## config.mk

```make
export PLATFORM = asap7
export DESIGN_NAME = wrf_fabric_sink_buffer
export DESIGN_NICKNAME = d
export VERILOG_FILES = /design/src/rtl/wrf_pkg.sv /design/src/rtl/wrf_sink_fifo.sv /design/src/rtl/wrf_fabric_sink_buffer.sv
export SDC_FILE = /design/constraint.sdc
export NUM_CORES = 1
export LEC_CHECK = 0
export BUFFER_PORTS_ARGS = -buffer_cell BUFx3_ASAP7_75t_R
export CORE_MARGIN = 0.5
export CORE_UTILIZATION = 57
export CORNER = BC
export DETAILED_ROUTE_END_ITERATION = 12
export GPL_TIMING_DRIVEN = 1
export HOLD_SLACK_MARGIN = 3.0
export PLACE_DENSITY = 0.76
export SYNTH_ARGS = -nofsm -noshare
export SYNTH_HDL_FRONTEND = slang
export SYNTH_SLANG_ARGS = --single-unit
```

## constraint.sdc

```tcl
# times in ps, capacitances in fF
create_clock -name clk_sys_i -period 260 [get_ports clk_sys_i]
set_input_delay 13 -clock clk_sys_i [delete_from_list [all_inputs] [get_ports clk_sys_i]]
set_output_delay 13 -clock clk_sys_i [all_outputs]
set_load 2 [all_outputs]
```

## src/rtl/wrf_pkg.sv

```systemverilog
// Shared WR fabric definitions: word-type codes and the buffered entry layout.
package wrf_pkg;

   localparam logic [1:0] WRF_DATA   = 2'd0;
   localparam logic [1:0] WRF_OOB    = 2'd1;
   localparam logic [1:0] WRF_STATUS = 2'd2;
   localparam logic [1:0] WRF_USER   = 2'd3;

   // One buffered fabric word plus its framing flags (22 bits).
   typedef struct packed {
      logic        sof;
      logic        eof;
      logic        error;
      logic        bytesel;
      logic [1:0]  adr;
      logic [15:0] dat;
   } wrf_entry_t;

endpackage

```

## src/rtl/wrf_sink_fifo.sv

```systemverilog
// First-word-fall-through FIFO of fabric entries with an occupancy count.
// Pointers carry one extra wrap bit so full and empty are distinguishable.
module wrf_sink_fifo
   import wrf_pkg::*;
#(
   parameter int unsigned g_fifo_log2 = 4
) (
   input  logic                 clk_sys_i,
   input  logic                 rst_n_i,
   input  logic                 push_i,
   input  wrf_entry_t           wr_data_i,
   input  logic                 pop_i,
   output wrf_entry_t           rd_data_o,
   output logic                 empty_o,
   output logic [g_fifo_log2:0] count_o
);

   localparam int unsigned Depth = 2 ** g_fifo_log2;

   logic [g_fifo_log2:0] wr_ptr_q, wr_ptr_d;
   logic [g_fifo_log2:0] rd_ptr_q, rd_ptr_d;
   wrf_entry_t           mem_q [Depth];
   logic                 full;
   logic                 do_push;
   logic                 do_pop;

   assign empty_o = (wr_ptr_q == rd_ptr_q);
   assign full    = (wr_ptr_q[g_fifo_log2] != rd_ptr_q[g_fifo_log2]) &&
                    (wr_ptr_q[g_fifo_log2-1:0] == rd_ptr_q[g_fifo_log2-1:0]);

   // A push into a full FIFO is still taken when the head leaves in the same cycle.
   assign do_pop  = pop_i & ~empty_o;
   assign do_push = push_i & (~full | do_pop);

   assign count_o   = wr_ptr_q - rd_ptr_q;
   assign rd_data_o = mem_q[rd_ptr_q[g_fifo_log2-1:0]];

   // Pointer advance
   always_comb begin
      wr_ptr_d = wr_ptr_q;
      rd_ptr_d = rd_ptr_q;
      if (do_push) wr_ptr_d = wr_ptr_q + 1'b1;
      if (do_pop)  rd_ptr_d = rd_ptr_q + 1'b1;
   end

   // Pointer registers
   always_ff @(posedge clk_sys_i or negedge rst_n_i) begin
      if (!rst_n_i) begin
         wr_ptr_q <= '0;
         rd_ptr_q <= '0;
      end else begin
         wr_ptr_q <= wr_ptr_d;
         rd_ptr_q <= rd_ptr_d;
      end
   end

   // Storage array; contents are don't-care until written
   always_ff @(posedge clk_sys_i) begin
      if (do_push) mem_q[wr_ptr_q[g_fifo_log2-1:0]] <= wr_data_i;
   end

endmodule

```

## src/rtl/wrf_fabric_sink_buffer.sv

```systemverilog
// Receive end of the pipelined WB WR fabric. Accepts frame words as a WB slave,
// tags SOF/EOF/error through a one-word stage and replays them as valid/dreq.
module wrf_fabric_sink_buffer
   import wrf_pkg::*;
#(
   parameter int unsigned g_fifo_log2 = 4,
   parameter int unsigned g_err_bit   = 1
) (
   input  logic        clk_sys_i,
   input  logic        rst_n_i,
   input  logic        snk_cyc_i,
   input  logic        snk_stb_i,
   input  logic        snk_we_i,
   input  logic [1:0]  snk_adr_i,
   input  logic [1:0]  snk_sel_i,
   input  logic [15:0] snk_dat_i,
   output logic        snk_ack_o,
   output logic        snk_stall_o,
   output logic        snk_err_o,
   output logic [15:0] src_dat_o,
   output logic [1:0]  src_adr_o,
   output logic        src_bytesel_o,
   output logic        src_sof_o,
   output logic        src_eof_o,
   output logic        src_error_o,
   output logic        src_valid_o,
   input  logic        src_dreq_i,
   output logic [15:0] frames_o
);

   localparam int unsigned Depth = 2 ** g_fifo_log2;
   // Stall threshold leaves room for one word in flight plus the stage flush.
   localparam logic [g_fifo_log2:0] StallLevel = (g_fifo_log2 + 1)'(Depth - 2);

   logic                 cyc_q;
   logic                 stall_q, stall_d;
   logic                 ack_q, ack_d;
   logic                 rd_err_q, rd_err_d;
   logic                 frame_err_q, frame_err_d;
   logic                 sof_pend_q, sof_pend_d;
   logic                 stage_valid_q, stage_valid_d;
   wrf_entry_t           stage_q, stage_d;
   logic [15:0]          frames_q, frames_d;

   logic                 accept;
   logic                 accept_wr;
   logic                 cyc_rise;
   logic                 cyc_fall;
   logic                 push;
   wrf_entry_t           push_entry;
   logic                 pop;
   wrf_entry_t           head;
   logic                 fifo_empty;
   logic [g_fifo_log2:0] fifo_count;

   assign accept    = snk_cyc_i & snk_stb_i & ~stall_q;
   assign accept_wr = accept & snk_we_i;
   assign cyc_rise  = snk_cyc_i & ~cyc_q;
   assign cyc_fall  = ~snk_cyc_i & cyc_q;
   assign pop       = src_dreq_i & ~fifo_empty;

   // WB handshake, stage and frame-flag next state
   always_comb begin
      ack_d         = accept_wr;
      rd_err_d      = accept & ~snk_we_i;
      stall_d       = (fifo_count >= StallLevel);
      frame_err_d   = frame_err_q;
      sof_pend_d    = sof_pend_q;
      stage_valid_d = stage_valid_q;
      stage_d       = stage_q;

      if (cyc_rise) frame_err_d = 1'b0;
      if (accept_wr && (snk_adr_i == WRF_STATUS) && snk_dat_i[g_err_bit]) frame_err_d = 1'b1;

      // SOF is armed whenever no frame is open and consumed by the first write.
      if (!snk_cyc_i)     sof_pend_d = 1'b1;
      else if (accept_wr) sof_pend_d = 1'b0;

      if (accept_wr) begin
         stage_valid_d   = 1'b1;
         stage_d.sof     = sof_pend_q;
         stage_d.eof     = 1'b0;
         stage_d.error   = 1'b0;
         stage_d.bytesel = (snk_sel_i == 2'b10);
         stage_d.adr     = snk_adr_i;
         stage_d.dat     = snk_dat_i;
      end else if (cyc_fall) begin
         stage_valid_d = 1'b0;
      end
   end

   // Stage drain into the FIFO: a new write displaces the staged word, cyc fall flushes it as EOF.
   // accept_wr needs cyc high and cyc_fall needs cyc low, so at most one push per cycle.
   always_comb begin
      push       = 1'b0;
      push_entry = stage_q;
      if (accept_wr && stage_valid_q) begin
         push             = 1'b1;
         push_entry.eof   = 1'b0;
         push_entry.error = 1'b0;
      end else if (cyc_fall && stage_valid_q) begin
         push             = 1'b1;
         push_entry.eof   = 1'b1;
         push_entry.error = frame_err_q;
      end
   end

   // Frame counter advances when an EOF entry leaves the buffer
   always_comb begin
      frames_d = frames_q;
      if (pop && head.eof) frames_d = frames_q + 16'd1;
   end

   // State registers
   always_ff @(posedge clk_sys_i or negedge rst_n_i) begin
      if (!rst_n_i) begin
         cyc_q         <= 1'b0;
         stall_q       <= 1'b0;
         ack_q         <= 1'b0;
         rd_err_q      <= 1'b0;
         frame_err_q   <= 1'b0;
         sof_pend_q    <= 1'b1;
         stage_valid_q <= 1'b0;
         stage_q       <= '0;
         frames_q      <= '0;
      end else begin
         cyc_q         <= snk_cyc_i;
         stall_q       <= stall_d;
         ack_q         <= ack_d;
         rd_err_q      <= rd_err_d;
         frame_err_q   <= frame_err_d;
         sof_pend_q    <= sof_pend_d;
         stage_valid_q <= stage_valid_d;
         stage_q       <= stage_d;
         frames_q      <= frames_d;
      end
   end

   wrf_sink_fifo #(
      .g_fifo_log2 (g_fifo_log2)
   ) u_fifo (
      .clk_sys_i (clk_sys_i),
      .rst_n_i   (rst_n_i),
      .push_i    (push),
      .wr_data_i (push_entry),
      .pop_i     (pop),
      .rd_data_o (head),
      .empty_o   (fifo_empty),
      .count_o   (fifo_count)
   );

   // Source outputs are forced to zero while the buffer is empty
   always_comb begin
      src_dat_o     = '0;
      src_adr_o     = '0;
      src_bytesel_o = 1'b0;
      src_sof_o     = 1'b0;
      src_eof_o     = 1'b0;
      src_error_o   = 1'b0;
      if (!fifo_empty) begin
         src_dat_o     = head.dat;
         src_adr_o     = head.adr;
         src_bytesel_o = head.bytesel;
         src_sof_o     = head.sof;
         src_eof_o     = head.eof;
         src_error_o   = head.error;
      end
   end

   assign src_valid_o = ~fifo_empty;
   assign snk_ack_o   = ack_q;
   assign snk_stall_o = stall_q;
   assign snk_err_o   = rd_err_q;
   assign frames_o    = frames_q;

endmodule
```

# == After elaboration in Yosys (flattened, before gate mapping) ==
# Memories as Yosys holds them, arrays and structs flattened.
# Cells that the tools add are included.
# Widths: inputs -> output; s select.
# op_classes
n_lt_le_gt_ge,1
n_reduce_logical,8
n_mux,18
eq_ne,6
add_sub_neg,4
bitwise,16
# ops
operator,n
$add 16x1->16 const B,1
$mux 16,1
$mux 1,14
$add 5x1->5 const B,2
$and 1x1->1,9
$logic_and 1x1->1,6
$mux 2,3
$not 1->1,6
$eq 5x5->1,1
$ge 5x4->1 const B,1
$sub 5x5->5,1
$eq 2x2->1 const B,2
$eq 4x4->1,1
$reduce_bool 2->1,2
$ne 2x1->1 const B,1
$ne 1x1->1,1
$or 1x1->1,1
# totals
reg_bits,53
n_memories,1
out_inout_bits,42
elab_cells,68
ram_bits,352
inputBits,26
# memory_table
memory,depth,width,read_ports,rd_clocked_by_memory_dff,wr,line,source
u_fifo.mem_q,16,22,1,0,1,wrf_sink_fifo.sv:22,wrf_entry_t mem_q [Depth];

# == Logic depth before layout (Yosys ltp) ==
# Gate-level depths: netlist (run 1).
# depth
word_depth,8
depth_mapped,10
mapped_depth_nobuf,7

# == Cells and area by module ==
# Synthesis (run 1) repeated with hierarchy kept, for this count alone.
# hier_totals
hier_cells,2150
hier_area_um2,279.280
# by_module_without_submodules
module,seq_area_each_um2,instances,area_each_um2,cells_per_inst
wrf_sink_fifo,106.434,1,248.414,1931
wrf_fabric_sink_buffer,16.300,1,30.866,219

# == Worst setup path after synthesis (run 1) ==
# No wires, ideal clock.
# synth_path
path_type,reg-to-reg
startpoint,register u_fifo.rd_ptr_q[1]
endpoint,"register stall_q, in the netlist snk_stall_o"
arrival_time_ps,231.7
stages_incl_launch_ff,11
required_time_ps,245.0
n_path_buf,4
synth_period_minus_slack_ps,246.7
setup_time_ps,15.0
slack_ps,13.3
cell_sequence,DFFASRHQNx1 > BUFx3 > BUFx3 > INVx1 > BUFx2 > BUFx3 > FAx1 > MAJx2 > MAJx2 > XNOR2x2 > OAI21x1
# synth_via
elab_chain_len,2
# synth_lines
item,line,source
start: declaration,wrf_sink_fifo.sv:21,"logic [g_fifo_log2:0] rd_ptr_q, rd_ptr_d;"
start signal: assignment,wrf_sink_fifo.sv:53,rd_ptr_q <= rd_ptr_d;
$sub 5x5->5,wrf_sink_fifo.sv:35,assign count_o = wr_ptr_q - rd_ptr_q;
$ge 5x4->1,wrf_fabric_sink_buffer.sv:66,stall_d = (fifo_count >= StallLevel);
net stall_d,wrf_fabric_sink_buffer.sv:36,"logic stall_q, stall_d;"
end signal: assignment,wrf_fabric_sink_buffer.sv:128,stall_q <= stall_d;
end: declaration,wrf_fabric_sink_buffer.sv:36,
# The timed path passes the listed nets, and every way through them passes these cells.
# A chain may end at the register's enable or synchronous reset.

# == Worst setup path in the final report (run 1) ==
# layout_path
startpoint,register u_fifo.rd_ptr_q[0]
endpoint,output src_dat_o[5]
# layout_via
elab_chain_len,2
word_cells_on_any_way,3
cone_classes,eq/ne: 1; mux: 1; memory: 1
# layout_lines
item,line,source
$mem_v2 16x22 / $eq 5x5->1 (equally long branches),-,
$mux 16 (*),wrf_fabric_sink_buffer.sv:160,if (!fifo_empty) begin
end: declaration,wrf_fabric_sink_buffer.sv:20,"output logic [15:0] src_dat_o,"
# Every way passes the cells marked *; elsewhere a longest branch is shown, timed or not.

==> flow_summary.ini, run 1 <==
[clocking]
root_buffer = BUFx8
cts_made_buffers = 21
cts.htree.levels = 1
clk_pin_slew_ps = 16
cts_tree = done
clk_path_buf_depth = 3
clock_sinks = 405
clock_latency_ps = 71

[pwr]
power_frac_seq_pct = 40.1
swShare_pct = 35.5
p_leak_nw = 244
p_comb_share_pct = 46.5
internal_power_mw = 8.33
p_sw_mw = 4.59
max-vdd-ir-drop_mv = 13.7
power_per_cell_area_mw_per_mm2 = 38600
clock_power_share_pct = 13.5

[floorplan]
num_rows = 82
start_util_pct = 57.8
coreArea_um2 = 494
io_pins = 68
dieArea_um2 = 546
die_w_um = 23.4
die_y_um = 23.4

[logic_synthesis]
yosys_warnings = 1
synth_top_flop_cell = DFFHQNx1
yosys_register_bits = 405
synth_async_sr_flop_share_pct = 13.1
syn_inst = 2207
synthDistinctLibCells = 32
syn_area_um2 = 285
syn_avg_cell_area_um2 = 0.129
ys_seq_area_share_pct = 43.0

[run_status]
violations = setup timing
status = finished with violations

[sta]
worst_slew_pin_slew_ps = 209
clock_skew_ps = 8.53
period_needed_ps = 326
final_max_slew_viol_count = 0
hold_viol_final = 0
rsz0062_at_grt = yes
setup_viol = 312
slew_headroom_pct = 34.5
finalCritPeriodShare_pct = 125
setup_ws_ps = -65.5
fmax_mhz = 3070
holdWs_ps = 7.98

[routing]
drtPass1Iterations = 6
num_vias = 20705
drtAntennaViolNets = 0
routed_wl_mm = 6.95
viasPerCell = 7.91
initialDrtViolationCount = 502
wl_per_cell_um = 2.66
route.detailed.drc = 0

[finish]
mostFrequentLayoutCell = DFFHQNx1
final_layout_size_suffix_gt1_share_pct = 43.8
final_cell_mix = DFFHQNx1, NAND2x1, INVx1
area_growth_pct = 17.4
diodes = 0
final_core_util_pct = 67.8
fillers = 2302
fin_nets = 2465

[worst_setup_path]
arrival_ps = 313
endpoint_kind = output pin
reg2reg_slack_ps = -24
timing.rr.start = u_fifo.rd_ptr_q[0]$_DFFE_PN0P_
crit_required_ps = 247
cp_max_fo = 40
worstSetupPathType = reg -> out
startpoint_type = register
worstSetupEndpoint = src_dat_o[5]
worstReg2RegEnd = frames_o[1]$_DFFE_PN0P_
ff2ff_path_depth = 12
crit_start = u_fifo.rd_ptr_q[0]$_DFFE_PN0P_

[grt]
grt.total_usage_pct = 13.7
grt_pass1_vias = 18051
grt_max_degree = 62
grt_first_pass_wirelength_mm = 9.64
grt.overflow.total = 0

[placed_design]
gp_congestion = 0.586
portBuffers = 67
dp_hpwl_mm = 4.02

[flow_run]
cap_violations = 0

[hold_path]
hold_path_startpoint = snk_cyc_i
hold_path_class = in -> reg
==> critical path, stage by stage, from the launching register on <==
cell and delay (ps):
DFFASRHQNx1 52, BUFx6f 22, BUFx10 21, OA211x2 50
OR3x1 21, AND3x1 12, OA21x2 18, BUFx3 14
==> layer usage <==
metal / routed length (um) / track usage [%] / part of all wire (%) / vias up
M7: 0 / 0 / 0 / -
M6: 0 / 0 / 0 / 0
M5: 81 / 1.48 / 1.2 / 0
M4: 905 / 2.36 / 13 / 104
M3: 3480 / 28.5 / 50 / 1553
M2: 2480 / 34.1 / 36 / 11435
M1: - / - / - / 7613
==> logic make-up (layout without fill, tap and decap cells) <==
group           Yosys count  after routing  share of synthesized area, %
xor+xnor                 31             31                          1.74
buf+inv                 417            608                          8.91
fa+ha+maj                 5              5                         0.255
compound gates          585            587                          22.4
simple gates            763            763                          23.7
other cells               1             53                        0.0153
flops                   405            405                          43.0
==> how the worst min path moves through the flow <==
stage,cells past startpoint,endpoint
finish,6,cyc_q$_DFF_PN0_
global route,6,cyc_q$_DFF_PN0_
CTS,5,frames_o[14]$_DFFE_PN0P_
detailed placement,1,cyc_q$_DFF_PN0_
global placement,1,cyc_q$_DFF_PN0_
floorplan,0,sof_pend_q$_DFFE_PN1P_
==> repair_timing <==
| item | 4_1_cts | 5_1_grt |
|---|---|---|
| endpoints found under the setup margin | 23 | 359 |
| hold buffers | 120 | 0 |
| setup buffers | 15 | 21 |
| cloned | 7 | 34 |
| resized for setup | 78 | 243 |
| pin swaps | 24 | 48 |
| hold endpoints to repair | 87 | 0 |
==> metrics by stage <==
stage	instance area, um^2	power, mW	std cells	setup slack, ps	setup TNS (ps)
finish	335	12.9	2616	-65.5	-2996
global route	335	13.2	2616	-62.8	-4027
CTS	316	12.4	2561	-43.6	-1161
detailed placement	294	10.4	2382	5.63	0
global placement	294	10.3	2382	4.10	0
floorplan	288	9.51	2259	13.3	0
==> Yosys cell counts (all sizes together), types with 25 or more instances <==
master | n | share of area (%)
AO21 | 55 | 1.7
DFFHQN | 352 | 36
OA211 | 176 | 7.2
NOR2 | 49 | 1.5
OR3 | 93 | 2.9
BUF | 205 | 5.7
AND2 | 175 | 5.4
OA21 | 195 | 7.0
DFFASRHQN | 53 | 7.0
NAND2 | 352 | 11
INV | 212 | 3.2
AOI21 | 154 | 6.3
AND3 | 59 | 1.9
XNOR2 | 25 | 1.4
==> power by group through the flow <==
stage                     registers (mW)  clock network [mW]  logic [mW]
after global routing                5.23                1.80        6.19
after global placement              5.13                   0        5.18
after floorplan                     4.69                   0        4.82
after CTS                           5.06                1.74        5.62
after detailed placement            5.15                   0        5.23
final                               5.18                1.74        6.00
==> cell type report <==
| class | count | area (um^2) | share of cell area, % |
|---|---|---|---|
| well taps | 164 | 4.78 | 1.43 |
| clock buffers | 33 | 8.46 | 2.53 |
| tie cells | 53 | 2.32 | 0.692 |
| flip-flops and latches | 405 | 123 | 36.7 |
| clock inverters | 4 | 0.306 | 0.0914 |
| inverters | 212 | 9.37 | 2.80 |
| repair buffers | 359 | 39.9 | 11.9 |
| multi-input cells | 1386 | 147 | 43.9 |
==> registers in the layout, summed over array words and instances (netlist names) <==
register,cells
cyc_q,1
frame_err_q,1
frames_o,16
push_entry,20
snk_ack_o,1
snk_err_o,1
snk_stall_o,1
sof_pend_q,1
stage_valid_q,1
u_fifo.mem_q,352
u_fifo.rd_ptr_q,5
u_fifo.wr_ptr_q,5
No activity file was read; power rests on OpenSTA's default activity.
==> run 2, diff against run 1 <==
--- a/constraint.sdc
+++ b/constraint.sdc
@@ -4,2 +4,2 @@
 set_output_delay 13 -clock clk_sys_i [all_outputs]
-set_load 2 [all_outputs]
+set_load 5 [all_outputs]
==> run 2 against run 1 <==
The run still ends with setup timing unresolved. Core utilization rose by 2.3 points. Combinational power grew 9.7%. Sequential share of layout area down 1.2 points. Clock-buffer cell count down 2. Total power is 5.1% higher. Critical path depth is the same. Maximum frequency is 4.7% higher. Global-route usage is 0.50 points higher. Flip-flop and latch count unchanged. Worst hold slack worse by 5.9 ps. Critical path type unchanged.
==> flow_summary.ini, run 2 (same netlist as run 1, synthesis figures left out) <==
[sta]
setup_viol = 298
worst_slew_pin_slew_ps = 212
final_max_slew_viol_count = 0
setup-tns-final_ps = -3291
clock_skew_ps = 8.05
fmax_mhz = 3210
period_needed_ps = 311
slew_headroom_pct = 33.9
setup_ws_ps = -51.0
hold_viol_final = 0
finalCritPeriodShare_pct = 120
rsz0062_at_grt = yes

[worst_setup_path]
arrival_ps = 298
path_cells = BUFx3, BUFx10, OA211x2, OR3x1, AND3x1, OA21x2, BUFx6f
path_buf_inv = 3
cp_max_fo = 46
crit_family = compound AO/OA/AOI/OAI gates
endpoint_kind = output pin
crit_path_top_delay_cell = DFFASRHQNx1
crit_required_ps = 247
startpoint_type = register
worstSetupPathType = reg -> out
slowest_delay_ps = 50

[finish]
diodes = 0
area_growth_pct = 21.3
final_cell_mix = DFFHQNx1, NAND2x1, INVx1
fin_nets = 2500
mostFrequentLayoutCell = DFFHQNx1
final_layout_size_suffix_gt1_share_pct = 46.3
finalInstanceArea_um2 = 346
largest_register_ffs = 352
fillers = 2243

[hold_path]
hold_path_class = in -> async

[clocking]
clock_sinks = 405
cts.htree.levels = 1
clk_pin_slew_ps = 17
root_buffer = BUFx8
cts_made_buffers = 22
clock_latency_ps = 73
cts_tree = done
clk_path_buf_depth = 3

[routing]
initialDrtViolationCount = 419
num_vias = 21259
top_layer = M5
drtPass1Iterations = 4
routed_wl_mm = 7.37
m2Wirelength_mm = 2.49
drtAntennaViolNets = 0
wl_m4_mm = 1.06
route.detailed.drc = 0
wl_per_cell_um = 2.78
viasPerCell = 8.02
wl_m3_mm = 3.66

[placed_design]
gp_congestion = 0.569
dp_hpwl_mm = 4.07
portBuffers = 67
place_area_um2 = 294

[pwr]
power_per_cell_area_mw_per_mm2 = 39300
p_leak_nw = 260
max-vdd-ir-drop_mv = 15.4

[grt]
grt_max_degree = 49
grt_pass1_vias = 17991
grt.overflow.total = 0
grt.total_usage_pct = 14.2
grt_first_pass_wirelength_mm = 9.89

[floorplan]
die_w_um = 23.4
die_y_um = 23.4
io_pins = 68
coreArea_um2 = 494
dieArea_um2 = 546
num_rows = 82
start_util_pct = 57.8

[run_status]
violations = setup timing
status = finished with violations

[flow_run]
cap_violations = 0
[run 2: changes by cell type in the layout (fill, tap and decap cells not counted), moves of 12 or more]
cell,previous run,this run
AND2x2,104,57
AND2x4,71,118
BUFx12f,25,37
BUFx3,122,106
BUFx6f,67,101
NAND2x1,287,247
NAND2x2,65,105
[run 2: layer usage]
layer | GRT usage [%] | vias to the layer above
M5 | 1.73 | 0
M1 | - | 7684
M7 | 0 | -
M3 | 29.3 | 1652
M6 | 0 | 0
M2 | 35.5 | 11756
M4 | 2.46 | 167
[run 2: per-stage QoR]
step	utilization (%)	hold slack [ps]	total power [mW]	cells	worst slack (ps)
6_report	70.1	2.06	13.6	2651	-51.0
3_3_place_gp	59.5	19.9	10.6	2391	13.3
5_1_grt	70.1	4.14	13.9	2651	-50.5
3_5_place_dp	59.5	19.9	10.6	2391	12.0
4_1_cts	65.1	5.50	13.1	2594	-39.3
2_1_floorplan	-	-12.8	9.76	2259	13.3
[run 2: worst paths after layout]
kind | startpoint | slack (ps) | depth (start not counted) | endpoint
worst min-delay path | rst_n_i | 2 | 5 | push_entry[5]$_DFFE_PN0P_
min in group clk_sys_i | snk_dat_i[0] | 8 | 7 | push_entry[0]$_DFFE_PN0P_
max in group asynchronous | rst_n_i | 171 | 5 | sof_pend_q$_DFFE_PN1P_
worst min register to register | u_fifo.mem_q[8][4]$_DFFE_PP_ | 37 | 1 | u_fifo.mem_q[8][4]$_DFFE_PP_
worst max-delay path | u_fifo.rd_ptr_q[1]$_DFFE_PN0P_ | -51 | 7 | src_adr_o[1]
worst max register to register | u_fifo.rd_ptr_q[1]$_DFFE_PN0P_ | -20 | 11 | u_fifo.mem_q[13][13]$_DFFE_PP_
[run 2: where the power goes]
| part | switching, mW | internal (mW) | total (mW) |
|---|---|---|---|
| clock | 0.860 | 0.883 | 1.74 |
| combinational | 2.99 | 3.59 | 6.58 |
| sequential | 1.18 | 4.08 | 5.26 |
| total | 5.03 | 8.56 | 13.6 |
[run 2: cell type report]
| cell class | instances | area [um^2] | area share [%] |
|---|---|---|---|
| multi-input combinational | 1386 | 152 | 43.9 |
| sequential | 405 | 123 | 35.5 |
| timing repair buffer | 393 | 46.2 | 13.3 |
| inverter | 212 | 9.36 | 2.70 |
| clock buffer | 31 | 8.06 | 2.33 |
| tap | 164 | 4.78 | 1.38 |
| tie | 53 | 2.32 | 0.670 |
| clock inverter | 7 | 0.831 | 0.240 |
[run 2: timing repair]
item | 4_1_cts | 5_1_grt
setup buffers | 17 | 24
resized for setup | 160 | 370
gates cloned | 26 | 35
hold endpoints to repair | 86 | 0
pin swaps | 30 | 31
hold buffers | 122 | 0
setup endpoints to repair | 23 | 350
[run 2: worst reg2reg max path: cells and delay by family (launching register included)]
family,cells,stage delay (ps)
DFF,1,50
xor gates and xnor gates,1,19
and+or+nand+nor,3,68
buffers and inverters,5,87
AOI/OAI and AO/OA,2,46
==> run 3, diff against run 2 <==
- PLACE_DENSITY: 0.76 -> 0.81
==> run 3 against run 2 <==
The flow still finishes with violations (setup timing). Critical path depth rose by 1. Critical path type unchanged. Clock power fell by 3%. Largest cell class unchanged. Combinational power rose by 2%. Non-clock buffer count fell by 34. Clock skew fell by 0.39 ps. Routed wire length fell by 3.3%. Sequential power fell by 3%.
==> flow_summary.ini, run 3 (same netlist as run 1, synthesis figures left out) <==
[clocking]
clk_path_buf_depth = 3
cts.htree.levels = 1
clock_latency_ps = 71
clock_sinks = 405
cts_tree = done
cts_made_buffers = 21
root_buffer = BUFx8
clk_pin_slew_ps = 16

[routing]
routed_wl_mm = 7.13
num_vias = 20969
wl_per_cell_um = 2.72
initialDrtViolationCount = 427
drtPass1Iterations = 4
drtAntennaViolNets = 0
route.detailed.drc = 0
viasPerCell = 8.01

[pwr]
power_per_cell_area_mw_per_mm2 = 40500
p_leak_nw = 240
power.total_mw = 13.5
max-vdd-ir-drop_mv = 14.1

[worst_setup_path]
worstReg2RegEnd = u_fifo.mem_q[6][19]$_DFFE_PP_
reg2reg_slack_ps = -15
timing.rr.start = u_fifo.rd_ptr_q[0]$_DFFE_PN0P_
crit_required_ps = 247
crit_start = u_fifo.rd_ptr_q[1]$_DFFE_PN0P_
cp_max_fo = 25
arrival_ps = 300
worstSetupEndpoint = src_adr_o[1]
worstSetupPathType = reg -> out
ff2ff_path_depth = 11
endpoint_kind = output pin
startpoint_type = register

[sta]
rsz0062_at_grt = yes
slew_headroom_pct = 46.8
setup_viol = 128
final_max_slew_viol_count = 0
setup_ws_ps = -53.1
clock_skew_ps = 7.66
hold_viol_final = 0
worst_slew_pin_slew_ps = 170
fmax_mhz = 3190
finalCritPeriodShare_pct = 120
period_needed_ps = 313

[grt]
grt_max_degree = 48
grt_pass1_vias = 18546
grt.overflow.total = 0
grt.total_usage_pct = 14.1
grt_first_pass_wirelength_mm = 9.91

[finish]
final_core_util_pct = 67.4
mostFrequentLayoutCell = DFFHQNx1
diodes = 0
final_layout_size_suffix_gt1_share_pct = 42.5
area_growth_pct = 16.6
largest_register_ffs = 352
final_cell_mix = DFFHQNx1, NAND2x1, INVx1
fin_nets = 2466

[run_status]
violations = setup timing
status = finished with violations

[floorplan]
io_pins = 68
num_rows = 82
coreArea_um2 = 494
die_y_um = 23.4
dieArea_um2 = 546
start_util_pct = 57.8
die_w_um = 23.4

[placed_design]
portBuffers = 67
gp_congestion = 0.566
dp_hpwl_mm = 3.89

[flow_run]
cap_violations = 0

[hold_path]
hold_path_class = in -> async
## run 3: changes by cell type in the layout (fill, tap and decap cells not counted), moves of 4 or more
cell     delta
AND2x2     +94
AND2x4     -94
NAND2x1    +64
NAND2x2    -64
BUFx6f     -33
NOR2x1      +8
NOR2x2      -8
BUFx3       -7
AND3x2      +5
BUFx12f     -5
BUFx10      +4
BUFx16f     +4
## run 3: routing by layer
| metal | wire length [um] | vias to the layer above | global-route usage (%) |
|---|---|---|---|
| M1 | - | 7617 | - |
| M2 | 2350 | 11632 | 33.6 |
| M3 | 3680 | 1570 | 30.3 |
| M4 | 945 | 150 | 1.94 |
| M5 | 157 | 0 | 2.12 |
| M6 | 0 | 0 | 0 |
| M7 | 0 | - | 0 |
## run 3: cell type report
type	instances	area [um^2]
Tap cell	164	4.78
Clock inverter	7	0.831
Sequential cell	405	123
Multi-Input combinational cell	1387	142
Clock buffer	30	7.73
Timing Repair Buffer	359	43.1
Inverter	212	9.35
Tie cell	53	2.32
Fill cell	2235	161
## run 3: worst min-delay path by stage
stage              start                         to
6_report         rst_n_i  push_entry[2]$_DFFE_PN0P_
3_3_place_gp   snk_cyc_i            cyc_q$_DFF_PN0_
4_1_cts          rst_n_i   frames_o[15]$_DFFE_PN0P_
3_5_place_dp   snk_cyc_i            cyc_q$_DFF_PN0_
5_1_grt          rst_n_i   frames_o[15]$_DFFE_PN0P_
2_1_floorplan    rst_n_i     sof_pend_q$_DFFE_PN1P_
## run 3: worst max-delay path: stages, from the launching register on
cell         delay [ps]
DFFASRHQNx1          53
BUFx6f               22
INVx6                10
BUFx10               19
OA211x2              37
OR3x1                21
AND3x1               14
OA21x2               19
BUFx6f               15
## run 3: metrics by stage
| stage | setup TNS, ps | cell area [um^2] | std cells | setup WS (ps) | hold slack (ps) |
|---|---|---|---|---|---|
| global route | -2418 | 333 | 2617 | -55.6 | 6.31 |
| global placement | 0 | 292 | 2371 | 16.1 | 19.0 |
| finish | -1670 | 333 | 2617 | -53.1 | 3.77 |
| floorplan | 0 | 288 | 2259 | 13.3 | -12.8 |
| CTS | -777 | 319 | 2564 | -38.8 | 4.67 |
| detailed placement | 0 | 292 | 2371 | 14.9 | 18.7 |
## run 3: repair_timing
action	4_1_cts	5_1_grt
cloned	22	33
hold endpoints to repair	68	0
pin swaps	49	47
gates resized for setup	109	193
setup buffers	13	22
setup endpoints to repair	23	285
hold buffers	121	0
## run 3: report_power, final
group / total, mW / switching (mW) / internal, mW
clock: 1.68 / 0.840 / 0.845
sequential: 5.11 / 1.03 / 4.08
combinational: 6.68 / 2.99 / 3.69
